Note: the PDK is modified. The flow below ran on ASAP7 with modified .lib files, in which the cells' delays, pin capacitances and power were randomly rescaled. The results are therefore not those of the original ASAP7. The other PDK files (.lef, .gds, wire RC) are unchanged.

**src/rtl/fixedpoint_mul.sv**
```systemverilog
// rtl/fixedpoint_mul.sv - iterative signed fixed-point multiplier with saturation.
// Optional: define FIXEDPOINT_MUL_ROUND_EN for round-half-away-from-zero instead of truncation.
module fixedpoint_mul #(
    parameter int WIDTH = 32,
    parameter int FRAC  = 21
) (
    input  logic             clk,
    input  logic             rst,
    input  logic             in_valid,
    output logic             in_ready,
    input  logic [WIDTH-1:0] in_a,
    input  logic [WIDTH-1:0] in_b,
    output logic             out_valid,
    input  logic             out_ready,
    output logic [WIDTH-1:0] out_data,
    output logic             out_ovf
);

    localparam int CW = $clog2(WIDTH + 1);
    localparam int AW = 2 * WIDTH;
    localparam int SW = AW + 1;
    localparam logic [SW-1:0] POS_MAX = (SW'(1) << (WIDTH - 1)) - SW'(1);
    localparam logic [SW-1:0] NEG_MAX = SW'(1) << (WIDTH - 1);

    typedef enum logic [1:0] {
        IDLE,
        BUSY,
        DONE
    } state_t;

    state_t          state;
    state_t          state_next;
    logic [AW-1:0]   acc;
    logic [AW-1:0]   mag_a;
    logic [WIDTH-1:0] mag_b;
    logic            sign;
    logic [CW-1:0]   cnt;
    logic            busy_last;
    logic [WIDTH-1:0] abs_a;
    logic [WIDTH-1:0] abs_b;
    logic [SW-1:0]   rsum;
    logic [SW-1:0]   m;
    logic [WIDTH-1:0] norm_data;
    logic            norm_ovf;

    assign busy_last = (cnt == CW'(WIDTH));
    assign in_ready  = (state == IDLE);

    // Two's-complement negate of the most negative value yields 2^(W-1) as unsigned.
    assign abs_a = in_a[WIDTH-1] ? -in_a : in_a;
    assign abs_b = in_b[WIDTH-1] ? -in_b : in_b;

    always_ff @(posedge clk) begin
        if (rst) begin
            state <= IDLE;
        end else begin
            state <= state_next;
        end
    end

    always_comb begin
        state_next = state;
        unique case (state)
            IDLE: if (in_valid) state_next = BUSY;
            BUSY: if (busy_last) state_next = DONE;
            DONE: if (out_ready) state_next = IDLE;
            default: state_next = IDLE;
        endcase
    end

    always_comb begin
`ifdef FIXEDPOINT_MUL_ROUND_EN
        rsum = {1'b0, acc} + (SW'(1) << (FRAC - 1));
`else
        rsum = {1'b0, acc};
`endif
        m = rsum >> FRAC;
    end

    // Saturate the magnitude against the asymmetric two's-complement range, then apply sign.
    always_comb begin
        norm_data = '0;
        norm_ovf  = 1'b0;
        if (!sign) begin
            if (m > POS_MAX) begin
                norm_data = POS_MAX[WIDTH-1:0];
                norm_ovf  = 1'b1;
            end else begin
                norm_data = m[WIDTH-1:0];
            end
        end else begin
            if (m > NEG_MAX) begin
                norm_data = NEG_MAX[WIDTH-1:0];
                norm_ovf  = 1'b1;
            end else begin
                norm_data = -m[WIDTH-1:0];
            end
        end
    end

    always_ff @(posedge clk) begin
        if (rst) begin
            acc       <= '0;
            mag_a     <= '0;
            mag_b     <= '0;
            sign      <= 1'b0;
            cnt       <= '0;
            out_valid <= 1'b0;
            out_data  <= '0;
            out_ovf   <= 1'b0;
        end else begin
            unique case (state)
                IDLE: begin
                    if (in_valid) begin
                        sign  <= in_a[WIDTH-1] ^ in_b[WIDTH-1];
                        mag_a <= {{WIDTH{1'b0}}, abs_a};
                        mag_b <= abs_b;
                        acc   <= '0;
                        cnt   <= '0;
                    end
                end
                BUSY: begin
                    if (!busy_last) begin
                        // mag_a tracks |a|<<cnt and mag_b[0] tracks bit[cnt] of |b|.
                        if (mag_b[0]) acc <= acc + mag_a;
                        mag_a <= mag_a << 1;
                        mag_b <= mag_b >> 1;
                        cnt   <= cnt + CW'(1);
                    end else begin
                        out_data  <= norm_data;
                        out_ovf   <= norm_ovf;
                        out_valid <= 1'b1;
                    end
                end
                DONE: begin
                    if (out_ready) out_valid <= 1'b0;
                end
                default: ;
            endcase
        end
    end

endmodule

```
**config.mk**
```make
export PLATFORM = asap7
export DESIGN_NAME = fixedpoint_mul
export DESIGN_NICKNAME = d
export VERILOG_FILES = /design/src/rtl/fixedpoint_mul.sv
export SDC_FILE = /design/constraint.sdc
export NUM_CORES = 1
export LEC_CHECK = 0
export BC_NLDM_LIB_FILES = /design/modified/asap7sc7p5t_AO_RVT_FF_nldm_211120.lib /design/modified/asap7sc7p5t_INVBUF_RVT_FF_nldm_220122.lib /design/modified/asap7sc7p5t_OA_RVT_FF_nldm_211120.lib /design/modified/asap7sc7p5t_SIMPLE_RVT_FF_nldm_211120.lib /design/modified/asap7sc7p5t_SEQ_RVT_FF_nldm_220123.lib
export BUFFER_PORTS_ARGS = -buffer_cell BUFx2_ASAP7_75t_R
export CAP_MARGIN = 15
export CORE_ASPECT_RATIO = 1.75
export CORE_UTILIZATION = 50
export CORNER = BC
export DETAILED_ROUTE_END_ITERATION = 10
export GPL_TIMING_DRIVEN = 0
export PLACE_DENSITY_LB_ADDON = 0.25
export SKIP_CTS_REPAIR_TIMING = 1
export SLEW_MARGIN = 20
export SYNTH_ARGS = -nofsm -noshare
export SYNTH_HDL_FRONTEND = slang
export SYNTH_SLANG_ARGS = --single-unit
```
**constraint.sdc**
```tcl
# times in ps, capacitances in fF
create_clock -name clk -period 390 [get_ports clk]
set_clock_uncertainty 15 [all_clocks]
set_input_delay 19.5 -clock clk [delete_from_list [all_inputs] [get_ports clk]]
set_output_delay 19.5 -clock clk [all_outputs]
set_load 5 [all_outputs]
```
**asap7_excerpts/config.mk**
```make
# Excerpt of asap7/config.mk
# The design's config.mk overrides what is set with ?=.
export DONT_USE_CELLS          = *x1p*_ASAP7* *xp*_ASAP7*
export DONT_USE_CELLS          += SDF* ICG*
export IO_PLACER_H             ?= M4
export IO_PLACER_V             ?= M5
export PLACE_DENSITY ?= 0.60
export MIN_ROUTING_LAYER       ?= M2
export MIN_CLK_ROUTING_LAYER   ?= M4
export MAX_ROUTING_LAYER       ?= M7
```
**asap7_excerpts/tech.lef**
```lef
# Excerpt of asap7/lef/asap7_tech_1x_201209.lef
LAYER M2
  TYPE ROUTING ;
  DIRECTION HORIZONTAL ;
  WIDTH 0.018 ;
  PITCH 0.045 0.036 ;
END M2
LAYER M3
  TYPE ROUTING ;
  DIRECTION VERTICAL ;
  PITCH 0.036 ;
  WIDTH 0.018 ;
END M3
LAYER M4
  TYPE ROUTING ;
  DIRECTION HORIZONTAL ;
  PITCH 0.048 ;
  WIDTH 0.024 ;
END M4
LAYER M5
  TYPE ROUTING ;
  DIRECTION VERTICAL ;
  PITCH 0.048 ;
  WIDTH 0.024 ;
END M5
LAYER M6
  TYPE ROUTING ;
  DIRECTION HORIZONTAL ;
  PITCH 0.064 ;
  WIDTH 0.032 ;
END M6
LAYER M7
  TYPE ROUTING ;
  DIRECTION VERTICAL ;
  PITCH 0.064 ;
  WIDTH 0.032 ;
  TYPE ROUTING ;
  DIRECTION VERTICAL ;
END M7
# Excerpt of asap7/lef/asap7sc7p5t_28_R_1x_220121a.lef
SITE asap7sc7p5t
  CLASS CORE ;
  SIZE 0.054 BY 0.270 ;
END asap7sc7p5t
```
**asap7_excerpts/setRC.tcl**
```tcl
# Excerpt of asap7/setRC.tcl
# Resistance in kohm and capacitance in fF, per um of wire. Final timing uses extracted values instead.
set_layer_rc -layer M2 -resistance 4.62311E-02 -capacitance 1.84542E-01
set_layer_rc -layer M3 -resistance 3.63251E-02 -capacitance 1.53955E-01
set_layer_rc -layer M4 -resistance 2.03083E-02 -capacitance 1.89434E-01
set_layer_rc -layer M5 -resistance 1.93005E-02 -capacitance 1.71593E-01
set_layer_rc -layer M6 -resistance 1.18619E-02 -capacitance 1.76146E-01
set_layer_rc -layer M7 -resistance 1.25311E-02 -capacitance 1.47030E-01
set_wire_rc -signal -resistance 3.23151E-02 -capacitance 1.73323E-01
set_wire_rc -clock -resistance 5.13971E-02 -capacitance 1.44549E-01
```
**asap7_excerpts/modified/cells.lib**
```liberty
/* Modified .lib (not the original ASAP7 values) */
/* An excerpt, not the whole library; the values are the modified ones that the flow read. It holds,
   for a selection of cell families, the type with the most instances after synthesis of the first
   run. It also covers part of the worst setup path after layout of the first run. Some of that
   path's arcs have their delay table, with only the index points near the path's slews and loads.
   Where several tables fit an arc's edges, the slowest sets its delay; tables that set no delay on
   this path are left out. Further tables are examples, with their first few index points only.
   Units and nominal conditions, the same in each file, are given once. Everything else is left out.
   */
/* /design/modified/asap7sc7p5t_AO_RVT_FF_nldm_211120.lib (modified) */
library (asap7sc7p5t_AO_RVT_FF_nldm_211120) {
  delay_model : table_lookup;
  capacitive_load_unit (1,ff);
  leakage_power_unit : "1pW";
  time_unit : "1ps";
  voltage_unit : "1V";
  nom_voltage : 0.77;
  lu_table_template (delay_template_7x7_x1) {
    variable_1 : input_net_transition;
    variable_2 : total_output_net_capacitance;
  }
  power_lut_template (power_template_7x7_x1) {
    variable_1 : input_transition_time;
    variable_2 : total_output_net_capacitance;
  }
  cell (AO21x1_ASAP7_75t_R) {
    area : 0.08748;
    leakage_power () {
      value : 69.7128;
    }
    pin (Y) {
      direction : output;
      function : "(A1 * A2) + (B)";
      timing () {
        related_pin : "A1";
        timing_sense : positive_unate;
        timing_type : combinational;
        cell_rise (delay_template_7x7_x1) {
          index_1 ("20, 40, 80");
          index_2 ("0.72, 1.44");
          values ( \
            "17.1199, 19.8289", \
            "19.4709, 22.214", \
            "22.7201, 25.5418" \
          );
        }
      }
      internal_power () {
        related_pin : "B";
        when : "(!A1 * !A2)";
        rise_power (power_template_7x7_x1) {
          index_1 ("5, 10, 20");
          index_2 ("0.72, 1.44");
          values ( \
            "0.107124, 0.112164", \
            "0.101981, 0.106127", \
            "0.0989688, 0.102728" \
          );
        }
      }
    }
    pin (A1) {
      direction : input;
      capacitance : 0.564207;
    }
    pin (A2) {
      direction : input;
      capacitance : 0.577097;
    }
    pin (B) {
      direction : input;
      capacitance : 0.577361;
    }
  }
}
/* /design/modified/asap7sc7p5t_INVBUF_RVT_FF_nldm_220122.lib (modified) */
library (asap7sc7p5t_INVBUF_RVT_FF_nldm_211120) {
  lu_table_template (delay_template_7x7_x1) {
    variable_1 : input_net_transition;
    variable_2 : total_output_net_capacitance;
  }
  cell (BUFx2_ASAP7_75t_R) {
    area : 0.0729;
    leakage_power () {
      value : 94.8067;
    }
    pin (Y) {
      direction : output;
      function : "A";
    }
    pin (A) {
      direction : input;
      capacitance : 0.490486;
    }
  }
  cell (BUFx3_ASAP7_75t_R) {
    area : 0.08748;
    pin (Y) {
      direction : output;
      function : "A";
      timing () {
        related_pin : "A";
        timing_sense : positive_unate;
        timing_type : combinational;
        cell_rise (delay_template_7x7_x1) {
          index_1 ("5, 10");
          index_2 ("2.88, 5.76, 11.52");
          values ( \
            "16.4557, 20.0489, 26.6392", \
            "18.3242, 21.9039, 28.4847" \
          );
        }
      }
    }
    pin (A) {
      direction : input;
      capacitance : 0.589486;
    }
  }
  cell (INVx1_ASAP7_75t_R) {
    area : 0.04374;
    leakage_power () {
      value : 47.9458;
    }
    pin (Y) {
      direction : output;
      function : "!A";
      timing () {
        related_pin : "A";
        timing_sense : negative_unate;
        timing_type : combinational;
        cell_rise (delay_template_7x7_x1) {
          index_1 ("5, 10");
          index_2 ("0.72, 1.44");
          values ( \
            "3.91253, 5.40021", \
            "5.02593, 6.66703" \
          );
        }
      }
    }
    pin (A) {
      direction : input;
      capacitance : 0.861482;
    }
  }
}
/* /design/modified/asap7sc7p5t_OA_RVT_FF_nldm_211120.lib (modified) */
library (asap7sc7p5t_OA_RVT_FF_nldm_211120) {
  lu_table_template (delay_template_7x7_x1) {
    variable_1 : input_net_transition;
    variable_2 : total_output_net_capacitance;
  }
  power_lut_template (power_template_7x7_x1) {
    variable_1 : input_transition_time;
    variable_2 : total_output_net_capacitance;
  }
  cell (OA211x2_ASAP7_75t_R) {
    area : 0.11664;
    pin (Y) {
      direction : output;
      function : "(A1 * B * C) + (A2 * B * C)";
      timing () {
        related_pin : "B";
        timing_sense : positive_unate;
        timing_type : combinational;
        when : "(A1 * !A2 * C)";
        cell_rise (delay_template_7x7_x1) {
          index_1 ("10, 20");
          index_2 ("1.44, 2.88");
          values ( \
            "15.1234, 17.1918", \
            "16.6607, 18.7294" \
          );
        }
      }
    }
    pin (A1) {
      direction : input;
      capacitance : 0.443756;
    }
    pin (A2) {
      direction : input;
      capacitance : 0.467744;
    }
    pin (B) {
      direction : input;
      capacitance : 0.358354;
    }
    pin (C) {
      direction : input;
      capacitance : 0.366754;
    }
  }
  cell (OA21x2_ASAP7_75t_R) {
    area : 0.10206;
    leakage_power () {
      value : 86.4269;
    }
    pin (Y) {
      direction : output;
      function : "(A1 * B) + (A2 * B)";
      internal_power () {
        related_pin : "B";
        when : "(!A1 * A2)";
        rise_power (power_template_7x7_x1) {
          index_1 ("5, 10");
          index_2 ("1.44, 2.88");
          values ( \
            "0.254265, 0.266032", \
            "0.247356, 0.258342" \
          );
        }
      }
    }
    pin (A1) {
      direction : input;
      capacitance : 0.507053;
    }
    pin (A2) {
      direction : input;
      capacitance : 0.531762;
    }
    pin (B) {
      direction : input;
      capacitance : 0.521783;
    }
  }
}
/* /design/modified/asap7sc7p5t_SIMPLE_RVT_FF_nldm_211120.lib (modified) */
library (asap7sc7p5t_SIMPLE_RVT_FF_nldm_250407) {
  lu_table_template (delay_template_7x7) {
    variable_1 : input_net_transition;
    variable_2 : total_output_net_capacitance;
  }
  cell (AND2x2_ASAP7_75t_R) {
    area : 0.08748;
    cell_leakage_power : 78.595;
    leakage_power () {
      value : 78.595;
    }
    pin (Y) {
      direction : output;
      function : "(A * B)";
    }
    pin (A) {
      direction : input;
      capacitance : 0.576838;
    }
    pin (B) {
      direction : input;
      capacitance : 0.588551;
    }
  }
  cell (AND3x4_ASAP7_75t_R) {
    area : 0.20412;
    pin (Y) {
      direction : output;
      function : "(A * B * C)";
      timing () {
        related_pin : "C";
        timing_sense : positive_unate;
        timing_type : combinational;
        cell_rise (delay_template_7x7) {
          index_1 ("10, 20, 40");
          index_2 ("2.88, 5.76, 11.52");
          values ( \
            "27.289, 31.0107, 37.1807", \
            "29.0748, 32.7925, 38.9597", \
            "31.6181, 35.411, 41.6681" \
          );
        }
      }
    }
    pin (A) {
      direction : input;
      capacitance : 1.10697;
    }
    pin (B) {
      direction : input;
      capacitance : 1.06152;
    }
    pin (C) {
      direction : input;
      capacitance : 1.09771;
    }
  }
  cell (MAJx2_ASAP7_75t_R) {
    area : 0.13122;
    cell_leakage_power : 141.65;
    leakage_power () {
      value : 141.65;
    }
    pin (Y) {
      direction : output;
      function : "(A * B) + (A * C) + (B * C)";
      timing () {
        related_pin : "A";
        timing_sense : positive_unate;
        timing_type : combinational;
        cell_rise (delay_template_7x7) {
          index_1 ("5, 10, 20");
          index_2 ("1.44, 2.88");
          values ( \
            "20.2624, 23.3973", \
            "22.0235, 25.1535", \
            "25.507, 28.6278" \
          );
        }
      }
    }
    pin (A) {
      direction : input;
      capacitance : 0.541273;
    }
    pin (B) {
      direction : input;
      capacitance : 1.02557;
    }
    pin (C) {
      direction : input;
      capacitance : 0.883189;
    }
  }
  cell (NAND2x1_ASAP7_75t_R) {
    area : 0.08748;
    cell_leakage_power : 83.9762;
    leakage_power () {
      value : 83.9762;
    }
    pin (Y) {
      direction : output;
      function : "(!A) + (!B)";
      timing () {
        related_pin : "A";
        timing_sense : negative_unate;
        timing_type : combinational;
        cell_rise (delay_template_7x7) {
          index_1 ("5, 10, 20");
          index_2 ("0.72, 1.44");
          values ( \
            "6.97945, 8.78148", \
            "8.45458, 10.2674", \
            "11.0649, 13.2218" \
          );
        }
      }
    }
    pin (A) {
      direction : input;
      capacitance : 1.14372;
    }
    pin (B) {
      direction : input;
      capacitance : 1.14538;
    }
  }
  cell (NOR2x1_ASAP7_75t_R) {
    area : 0.08748;
    cell_leakage_power : 31.6523;
    leakage_power () {
      value : 31.6523;
    }
    pin (Y) {
      direction : output;
      function : "(!A * !B)";
      timing () {
        related_pin : "A";
        timing_sense : negative_unate;
        timing_type : combinational;
        cell_rise (delay_template_7x7) {
          index_1 ("5, 10, 20");
          index_2 ("0.72, 1.44, 2.88");
          values ( \
            "5.07968, 6.49394, 9.26006", \
            "5.9921, 7.4515, 10.2315", \
            "7.16759, 8.9076, 11.9966" \
          );
        }
      }
    }
    pin (A) {
      direction : input;
      capacitance : 0.91513;
    }
    pin (B) {
      direction : input;
      capacitance : 0.92752;
    }
  }
  cell (OR3x1_ASAP7_75t_R) {
    area : 0.08748;
    cell_leakage_power : 106.298;
    leakage_power () {
      value : 106.298;
    }
    pin (Y) {
      direction : output;
      function : "(A) + (B) + (C)";
      timing () {
        related_pin : "A";
        timing_sense : positive_unate;
        timing_type : combinational;
        cell_rise (delay_template_7x7) {
          index_1 ("5, 10, 20");
          index_2 ("0.72, 1.44");
          values ( \
            "12.4819, 15.0826", \
            "14.2403, 16.8443", \
            "16.642, 19.2835" \
          );
        }
      }
    }
    pin (A) {
      direction : input;
      capacitance : 0.634084;
    }
    pin (B) {
      direction : input;
      capacitance : 0.594791;
    }
    pin (C) {
      direction : input;
      capacitance : 0.62688;
    }
  }
  cell (XOR2x2_ASAP7_75t_R) {
    area : 0.16038;
    cell_leakage_power : 173.492;
    leakage_power () {
      value : 173.492;
    }
    pin (Y) {
      direction : output;
      function : "(A * !B) + (!A * B)";
      timing () {
        related_pin : "A";
        timing_sense : non_unate;
        timing_type : combinational;
        cell_rise (delay_template_7x7) {
          index_1 ("5, 10");
          index_2 ("1.44, 2.88, 5.76");
          values ( \
            "17.3685, 19.3123, 22.6213", \
            "18.4717, 20.4187, 23.727" \
          );
        }
      }
    }
    pin (A) {
      direction : input;
      capacitance : 0.836494;
    }
    pin (B) {
      direction : input;
      capacitance : 0.908662;
    }
  }
}
/* /design/modified/asap7sc7p5t_SEQ_RVT_FF_nldm_220123.lib (modified) */
library (asap7sc7p5t_SEQ_RVT_FF_nldm_220123) {
  lu_table_template (delay_template_7x7) {
    variable_1 : input_net_transition;
    variable_2 : total_output_net_capacitance;
  }
  power_lut_template (passive_power_template_7x1) {
    variable_1 : input_transition_time;
  }
  cell (DFFHQNx1_ASAP7_75t_R) {
    area : 0.2916;
    leakage_power () {
      value : 105.489;
    }
    pin (QN) {
      direction : output;
      function : "IQN";
      timing () {
        related_pin : "CLK";
        timing_sense : non_unate;
        timing_type : rising_edge;
        cell_rise (delay_template_7x7) {
          index_1 ("5, 10, 20");
          index_2 ("0.72, 1.44");
          values ( \
            "39.1557, 43.02", \
            "40.9802, 44.7984", \
            "43.9544, 47.821" \
          );
        }
      }
    }
    pin (CLK) {
      direction : input;
      capacitance : 0.50113;
      internal_power () {
        when : "(!D * !QN)";
        fall_power (passive_power_template_7x1) {
          index_1 ("5, 10");
          values ( \
            "0.927021, 0.919538" \
          );
        }
      }
    }
    pin (D) {
      direction : input;
      capacitance : 0.596496;
    }
    ff (IQN,IQNN) {
      clocked_on : "CLK";
      next_state : "!D";
    }
  }
}
```
# results with the modified .lib
### Word level (Yosys, flattened, before mapping)

Index checks and enable logic that the tools add are counted.

* equal/unequal tests: 8
* add/sub/neg operators: 5
* mux-type cells: 28
* reduce and logical (&&, ||, !) cells: 9
* bitwise logic cells: 1
* magnitude comparators: 2
* $mul: 0
* shift-type cells: 0
* divide/modulo/power cells: 0

Operators with widths (number)
* $mux 64: 5
* $pmux 64 s2: 2
* $mux 32: 7
* $neg 32->32: 3
* $add 64x64->64: 1
* $pmux 32 s2: 1
* $gt 43x31->1 const B: 1
* $gt 43x32->1 const B: 1
* $mux 6: 2
* $pmux 6 s2: 1
* $ne 2x2->1 const B: 5
* $reduce_and 3->1: 3
* $add 6x1->6 const B: 1
* $eq 6x6->1 const B: 1
* $mux 2: 3
* $pmux 2 s3: 1
* $mux 1: 5
* $reduce_and 2->1: 2
* $reduce_and 4->1: 1
* $reduce_bool 2->1: 2
* $eq 2x1->1 const B: 1
* $eq 2x2->1 const B: 1
* $logic_not 2->1: 1
* $pmux 1 s2: 1
* $xor 1x1->1: 1

* input bits: 68
* register bits after elaboration: 203
* word-level logic and storage cells: 62
* output and inout bits: 35
* ROM bits: 0
* memories kept: 0
* latch bits: 0
* memory bits (writable): 0

### Logic depth before layout (Yosys ltp)

Gate-level depths: netlist of the first run.

* word-level depth: 4
* gate-level depth with buffers: 13
* gate-level depth less buffers: 12

### Least setup slack after synthesis of the first run

OpenSTA, ideal clock, no wires.

* path type: register to register
* start: register acc[24]
* end: register out_data[24]
* path slack: -28.5 ps
* setup time: 17.2 ps
* required time: 357.8 ps
* arrival: 386.2 ps
* cell stages (with the launch flop): 14
* path buffers: 3
* period minus slack after synthesis: 418.5 ps
* cell sequence: DFFHQNx1 -> BUFx3 -> AND4x1 -> AND4x1 -> AND3x1 -> AND5x1 -> AND2x2 -> OAI21x1 -> OR2x2 -> BUFx3 -> BUFx3 -> OAI21x1 -> OA21x2 -> OA21x2

* longest elaborated chain between the ends: 3
* elaborated cells between the ends (all ways): 6
* those cells by class: add/sub (1); order compare (2); mux (3)

Ends and longest elaborated chain
* start: declaration: line 33 `logic [AW-1:0] acc;`
* start signal: assignment: line 125 `if (mag_b[0]) acc <= acc + mag_a;`
* $gt 43x31->1 (tied with other cells): line 85 `if (m > POS_MAX) begin`
* $mux 32, on equally long branches: line 85, 92
* $mux 32 (*): line 84 `if (!sign) begin`
* end signal: assignment: line 130 `out_data <= norm_data;`
* end: declaration: line 15 `output logic [WIDTH-1:0] out_data,`

Mark *: on every way between the ends. The rest lies on a longest branch, timed or not.
A chain may end at the register's enable or synchronous reset.

### Worst setup path in the final report of the first run

* start: register acc[24]
* end: register out_data[22]

Same word-level chain as after synthesis.

### Use of the excerpt's cells after synthesis of the first run

Cells by type
* BUFx2: number 210, area of all instances 15.309 um^2
* AO21x1: number 206, area of all instances 18.021 um^2
* DFFHQNx1: number 203, area of all instances 59.195 um^2
* OA21x2: number 171, area of all instances 17.452 um^2
* INVx1: number 136, area of all instances 5.949 um^2
* NAND2x1: number 135, area of all instances 11.810 um^2
* AND2x2: number 123, area of all instances 10.760 um^2
* XOR2x2: number 98, area of all instances 15.717 um^2
* NOR2x1: number 90, area of all instances 7.873 um^2
* OR3x1: number 79, area of all instances 6.911 um^2
* OA211x2: number 76, area of all instances 8.865 um^2
* MAJx2: number 32, area of all instances 4.199 um^2
* BUFx3: number 3, area of all instances 0.262 um^2
* other types (32): number 609, area of all instances 77.114 um^2
* all cells: number 2171, area of all instances 259.437 um^2

### Worst setup path after layout of the first run, arc by arc

With extracted wires. A load is pins plus wire; the timer also models wire resistance, so a delay can differ from the table's value at that load.

* path type: register to register
* launch clock arrival: 76.8 ps

Arc by arc
* DFFHQNx1: arc CLK->QN, transitions rise->rise, wire delay to the input 0.0 ps, input slew 16.9 ps, load 1.20 fF, cell delay 45.6 ps
* BUFx6f: arc A->Y, transitions rise->rise, wire delay to the input 0.1 ps, input slew 18.1 ps, load 3.31 fF, cell delay 18.5 ps
* AND4x2: arc C->Y, transitions rise->rise, wire delay to the input 0.8 ps, input slew 9.1 ps, load 3.84 fF, cell delay 39.3 ps
* AND4x2: arc D->Y, transitions rise->rise, wire delay to the input 1.9 ps, input slew 26.6 ps, load 2.61 fF, cell delay 39.2 ps
* AND3x4: arc C->Y, transitions rise->rise, wire delay to the input 0.2 ps, input slew 20.4 ps, load 6.52 fF, cell delay 33.3 ps
* AND5x2: arc C->Y, transitions rise->rise, wire delay to the input 1.0 ps, input slew 21.4 ps, load 2.69 fF, cell delay 40.9 ps
* AND2x2: arc B->Y, transitions rise->rise, wire delay to the input 0.3 ps, input slew 20.4 ps, load 2.30 fF, cell delay 25.4 ps
* OA211x2: arc A2->Y, transitions rise->rise, wire delay to the input 0.2 ps, input slew 14.9 ps, load 1.87 fF, cell delay 16.1 ps
* BUFx3: arc A->Y, transitions rise->rise, wire delay to the input 0.1 ps, input slew 8.9 ps, load 7.51 fF, cell delay 23.1 ps
* AO21x1: arc A1->Y, transitions rise->rise, wire delay to the input 1.0 ps, input slew 23.4 ps, load 0.60 fF, cell delay 17.0 ps
* AO221x1: arc A2->Y, transitions rise->rise, wire delay to the input 0.1 ps, input slew 8.5 ps, load 1.77 fF, cell delay 27.9 ps
* OA211x2: arc B->Y, transitions rise->rise, wire delay to the input 0.3 ps, input slew 18.6 ps, load 0.61 fF, cell delay 15.2 ps
* BUFx2: arc A->Y, transitions rise->rise, wire delay to the input 0.0 ps, input slew 5.7 ps, load 0.66 fF, cell delay 14.6 ps

* arrival: 438.9 ps
* required time: 442.7 ps
* path slack: 3.7 ps

# results with the modified .lib
==> results of run 1 <==
-- cells in the final DEF (no fill, tap or decap), types with 32 or more instances in the layout --
cell type and n:
AOI21x1 38, NOR2x1 90, DFFHQNx1 203, OA21x2 171, NAND2x1 134, BUFx2 508
OA211x2 76, XOR2x2 98, AND2x2 123, OR2x2 46, MAJx2 32, INVx1 136
XNOR2x2 82, OR3x1 79, AO21x1 205, OAI22x1 49, AOI211x1 35, AO221x1 38
OAI21x1 74, AND4x1 47, AND3x1 93
-- power breakdown --
part | switching (mW) | internal, mW | leakage [nW]
combinational | 0.403 | 0.535 | 167
clock | 0.289 | 0.339 | 4.74
sequential | 0.0207 | 1.06 | 23.3
total | 0.713 | 1.93 | 195
-- worst paths after layout --
| check | slack [ps] | endpoint | cells past startpoint |
|---|---|---|---|
| worst max register to register | 4 | out_data[22]$_SDFFE_PP0P_ | 12 |
| worst min-delay path | 1 | mag_b[21]$_SDFFE_PP0P_ | 6 |
| worst max-delay path | 4 | out_data[22]$_SDFFE_PP0P_ | 12 |
| worst min register to register | 22 | mag_b[20]$_SDFFE_PP0P_ | 1 |
-- worst min-delay path: cells and delay by family --
kind                      cells  cell delay, ps
buffers and inverters         4              63
xor gates and xnor gates      1              12
AOI/OAI and AO/OA             1              14
-- registers in the layout (all words and copies together) (netlist names) --
name,cells
acc,64
mag_a,64
mag_b,32
out_data,32
cnt,6
state,2
out_ovf,1
out_valid,1
sign,1
-- per-stage QoR --
| stage | area, µm² | hold WS, ps | instances | setup WS [ps] | total power [mW] |
|---|---|---|---|---|---|
| after floorplan | 260 | 11.6 | 2171 | -0.0188 | 1.83 |
| after global placement | 274 | 21.3 | 2494 | -39.4 | 1.94 |
| after detailed placement | 274 | 21.0 | 2494 | -44.2 | 1.95 |
| after CTS | 278 | -53.6 | 2516 | -33.6 | 2.54 |
| after global routing | 294 | 0.178 | 2728 | -0.735 | 2.69 |
| final | 294 | 1.10 | 2728 | 3.75 | 2.65 |
-- cell type report --
type	count	area (µm²)
Buffer	215	16.2
Clock buffer	17	4.14
Clock inverter	5	0.365
Fill cell	2654	220
Inverter	136	5.95
Multi-Input combinational cell	1617	179
Sequential cell	203	59.2
Tap cell	222	6.47
Timing Repair Buffer	313	23.0
-- routing by layer --
layer	vias to the layer above	GRT usage (%)
M7	-	0.305
M6	2	0.0308
M5	2	4.62
M4	216	1.99
M3	1094	33.5
M2	12000	23.7
M1	8269	-
-- cells by family (layout without fill, tap and decap cells) --
kind of cell | Yosys count | in the layout | synth area share, %
DFF | 203 | 203 | 22.8
AOI/OAI and AO/OA | 744 | 744 | 32.8
adders and majority gates | 33 | 33 | 1.70
and+or+nand+nor | 659 | 659 | 23.1
buffers and inverters | 351 | 686 | 8.40
xor gates and xnor gates | 181 | 181 | 11.2
==> impl_metrics.py, run 1 <==
metrics = {
    "drt": {
        "drc": 0,
        "drt_iter0_markers": 401,
        "wl_m2_mm": 2.18,
        "top_layer": "M7",
        "routed_via_density": 7.90,
        "wl_mm": 7.26,
        "avgRoutedWirePerCell_um": 2.66,
        "via_count": 21500,
        "drt_first_pass_iters": 5,
        "wl_m3_mm": 4.24,
        "dr_wl_m4_um": 441,
        "ant_nets": 0,
    },
    "floorplan": {
        "ioPinCount": 103,
        "die_w_um": 19.2,
        "die_h_um": 32.1,
        "die_area_um2": 618,
        "initial_core_util_pct": 50.4,
        "core_area_um2": 515,
        "row_count": 111,
    },
    "worst_setup_path": {
        "critPathMaxStageDelay_ps": 46,
        "crit_buf_inv": 3,
        "cp_top_family": "simple AND/OR/NAND/NOR gates",
        "cp_slowest_cell": "DFFHQNx1",
        "startpoint": "acc[24]$_SDFFE_PP0P_",
        "r2r_start": "acc[24]$_SDFFE_PP0P_",
        "crit_path_cell_trace": "BUFx6f > AND4x2 > AND4x2 > AND3x4 > AND5x2 > AND2x2 > OA211x2 > BUFx3 > AO21x1 > AO221x1 > OA211x2 > BUFx2",
        "critPathKind": "reg2reg",
        "worstPathArrival_ps": 439,
        "start_kind": "register",
        "critical_path.endpoint_type": "register",
        "worstPathRequired_ps": 443,
        "cp_max_fo": 10,
    },
    "yosys": {
        "synth_ff_type": "DFFHQNx1",
        "synth.most_common_cell": "BUFx2",
        "syn_nets": 2240,
        "synth_area_um2": 259,
        "yosys.area.top_type_share_pct": 22.8,
        "synth_area_per_cell_um2": 0.120,
        "syn_inst": 2171,
        "ys_ff_latch": 203,
        "yosysSeqAreaShare_pct": 22.8,
        "yosys-top-cells-count": "BUFx2, AO21x1, DFFHQNx1, OA21x2, INVx1",
        "synth.distinct_cells": 45,
        "synth_area_leaders": "DFFHQNx1, AO21x1, OA21x2, XOR2x2, BUFx2",
        "synth_top_area_cell": "DFFHQNx1",
        "ys_warn_count": 1,
        "async_flop_share_pct": 0,
    },
    "timing": {
        "drv_slew": 0,
        "max_slew.worst_pin.slew_ps": 71.8,
        "max-slew-margin-rel_pct": 77.6,
        "report.final.hold_viol_count": 0,
        "timing.fmax_ghz": 2.59,
        "setup_tns_ps": 0,
        "period_share_pct": 99.0,
        "setup_violations": 0,
        "period_needed_ps": 386,
    },
    "placement": {
        "dpl.hpwl_mm": 5.77,
        "io_buffers": 101,
        "gp_congestion": 0.641,
    },
    "global_route": {
        "grt_pass1_wl_mm": 10.4,
        "grt_start_max_net_pins": 24,
        "track_usage_pct": 13.5,
        "grt-ovfl-total": 0,
        "grt_pass1_vias": 18800,
    },
    "worst_hold_path": {
        "hold_start": "in_b[21]",
        "hp-class": "in2reg",
    },
    "clock_network": {
        "clock_latency_ps": 80,
        "cts_buffer_depth": 3,
        "cts_sinks": 203,
        "cts_tree": "done",
        "clkTransAtPathRegs_ps": 17,
        "cts_buffers": 13,
        "cts_root_buf": "BUFx8",
        "htreeDepth": 1,
    },
    "run_status": {
        "outcome": "complete, no violations",
    },
    "cells_and_area": {
        "area_delta_synth_final_pct": 13.4,
        "diodes": 0,
        "drive_gt1_share_pct": 48.6,
        "final_nets": 2568,
        "fin_util_pct": 57.2,
    },
    "job": {
        "drv_cap": 0,
    },
    "power_and_ir_drop": {
        "p_leak_nw": 195,
        "p_per_area_nw_per_um2": 9000,
        "irDropWorstVdd_mv": 4.65,
    },
}
(Power assumes the default switching activity.)
==> run 2: changes to the inputs <==
--- a/config.mk
+++ b/config.mk
@@ -11,9 +11,10 @@
 export CORE_ASPECT_RATIO = 1.75
 export CORE_UTILIZATION = 50
 export CORNER = BC
+export CTS_CLUSTER_DIAMETER = 8
 export DETAILED_ROUTE_END_ITERATION = 10
 export GPL_TIMING_DRIVEN = 0
-export PLACE_DENSITY_LB_ADDON = 0.25
+export PLACE_DENSITY = 0.72
 export SKIP_CTS_REPAIR_TIMING = 1
 export SLEW_MARGIN = 20
 export SYNTH_ARGS = -nofsm -noshare
# results with the modified .lib
==> impl_metrics.py, run 2 (synthesized netlist as in run 1, its figures left out) <==
metrics = {
    "floorplan": {
        "row_count": 111,
        "initial_core_util_pct": 50.4,
        "die_area_um2": 618,
        "core_area_um2": 515,
        "die_h_um": 32.1,
        "ioPinCount": 103,
        "die_w_um": 19.2,
    },
    "drt": {
        "wl_m3_mm": 4.34,
        "wl_m2_mm": 2.20,
        "dr_wl_m4_um": 462,
        "top_layer": "M6",
        "routed_via_density": 7.99,
        "avgRoutedWirePerCell_um": 2.65,
        "wl_mm": 7.31,
        "drt_iter0_markers": 518,
        "drc": 0,
        "ant_nets": 0,
        "via_count": 22000,
        "drt_first_pass_iters": 4,
    },
    "placement": {
        "postPlaceCellArea_um2": 274,
        "io_buffers": 101,
        "place_worst_setup_slack_ps": -45.2,
        "dpl.hpwl_mm": 5.71,
        "dp.cells": 2494,
        "gp_congestion": 0.657,
    },
    "power_and_ir_drop": {
        "p_per_area_nw_per_um2": 9370,
        "p_leak_nw": 197,
        "irDropWorstVdd_mv": 4.62,
    },
    "cells_and_area": {
        "final_nets": 2595,
        "largestRegisters": "acc x64, mag_a x64",
        "fin_util_pct": 57.9,
        "final_cell_mix": "BUFx2, AO21x1, DFFHQNx1, OA21x2, INVx1",
        "final_cells": 2756,
        "diodes": 0,
        "fillCellCount": 2637,
        "final_common_cell": "BUFx2",
        "final_cell_area_um2": 298,
        "area_delta_synth_final_pct": 14.8,
        "drive_gt1_share_pct": 49.2,
    },
    "timing": {
        "report.final.hold_viol_count": 1,
        "rsz0062_at_grt": "true",
        "max_slew.worst_pin.slew_ps": 83.9,
        "timing.fmax_ghz": 2.58,
        "setup_violations": 0,
        "holdWs_ps": -4.63,
        "drv_slew": 0,
        "setup_ws_ps": 2.89,
        "max-slew-margin-rel_pct": 73.8,
        "period_needed_ps": 387,
        "period_share_pct": 99.3,
    },
    "global_route": {
        "grt_start_max_net_pins": 28,
        "grt_pass1_vias": 19000,
        "track_usage_pct": 13.4,
        "grt-ovfl-total": 0,
        "grt_pass1_wl_mm": 10.4,
    },
    "worst_setup_path": {
        "critPathKind": "in2reg",
        "critical_path.endpoint_type": "register",
        "worstPathArrival_ps": 442,
        "cp_max_fo": 5,
        "worstPathRequired_ps": 445,
        "start_kind": "input port",
    },
    "worst_hold_path": {
        "hp-class": "in2reg",
    },
    "run_status": {
        "violations": "hold timing",
        "outcome": "finished, violations left",
    },
    "clock_network": {
        "cts_buffer_depth": 3,
        "htreeDepth": 1,
        "cts_sinks": 203,
        "cts_buffers": 14,
        "clkTransAtPathRegs_ps": 20,
        "cts_root_buf": "BUFx8",
        "cts_tree": "done",
        "clock_latency_ps": 83,
    },
    "job": {
        "drv_cap": 0,
    },
}
-- run 2: changes by cell type in the layout (fill, tap and decap cells not counted), moves of 2 or more --
cell / previous run / this run
BUFx3: 13 / 17
BUFx4: 4 / 1
BUFx4f: 2 / 4
BUFx16f: 10 / 12
INVx4: 1 / 3
INVx2: 3 / 0
BUFx2: 508 / 529
-- run 2: per-stage QoR --
step	TNS (ps)	total power [mW]
CTS	-633	2.64
finish	0	2.79
global placement	-912	1.94
floorplan	-0.0188	1.83
global route	-29.6	2.83
detailed placement	-987	1.95
-- run 2: worst paths after layout --
| path | depth (start not counted) | to | start | slack (ps) |
|---|---|---|---|---|
| setup / recovery | 13 | mag_b[27]$_SDFFE_PP0P_ | in_b[3] | 3 |
| setup reg to reg | 12 | out_data[22]$_SDFFE_PP0P_ | acc[24]$_SDFFE_PP0P_ | 3 |
| hold reg to reg | 1 | mag_b[19]$_SDFFE_PP0P_ | mag_b[19]$_SDFFE_PP0P_ | 21 |
| hold / removal | 4 | mag_a[32]$_SDFFE_PP0P_ | rst | -5 |
-- run 2: final cells by class --
class | instances | area (µm²) | area share (%)
clock buffer | 17 | 4.59 | 1.54
buffer | 215 | 16.3 | 5.46
sequential | 203 | 59.2 | 19.9
timing repair buffer | 339 | 25.0 | 8.39
tap | 222 | 6.47 | 2.17
multi-input combinational | 1617 | 179 | 60.1
inverter | 136 | 5.95 | 2.00
clock inverter | 7 | 1.49 | 0.499
-- run 2: worst max-delay path, stage by stage --
cell and delay (ps):
BUFx2 16, BUFx2 19, OR5x1 52, OR5x1 51
OR5x1 56, OR4x2 52, OR4x2 45, OR4x2 47
AND2x2 25, XNOR2x1 10, BUFx2 16, AOI211x1 11
BUFx2 20
-- run 2: power breakdown --
| part | internal, mW | switching, mW |
|---|---|---|
| combinational | 0.569 | 0.413 |
| sequential | 1.06 | 0.0212 |
| clock | 0.393 | 0.334 |
| total | 2.02 | 0.768 |
-- run 2: metal layers --
metal / vias to the layer above / GRT usage [%]
M1: 8323 / -
M2: 12300 / 23.9
M3: 1214 / 34.0
M4: 199 / 1.85
M5: 2 / 3.83
M6: 0 / 0
M7: - / 0
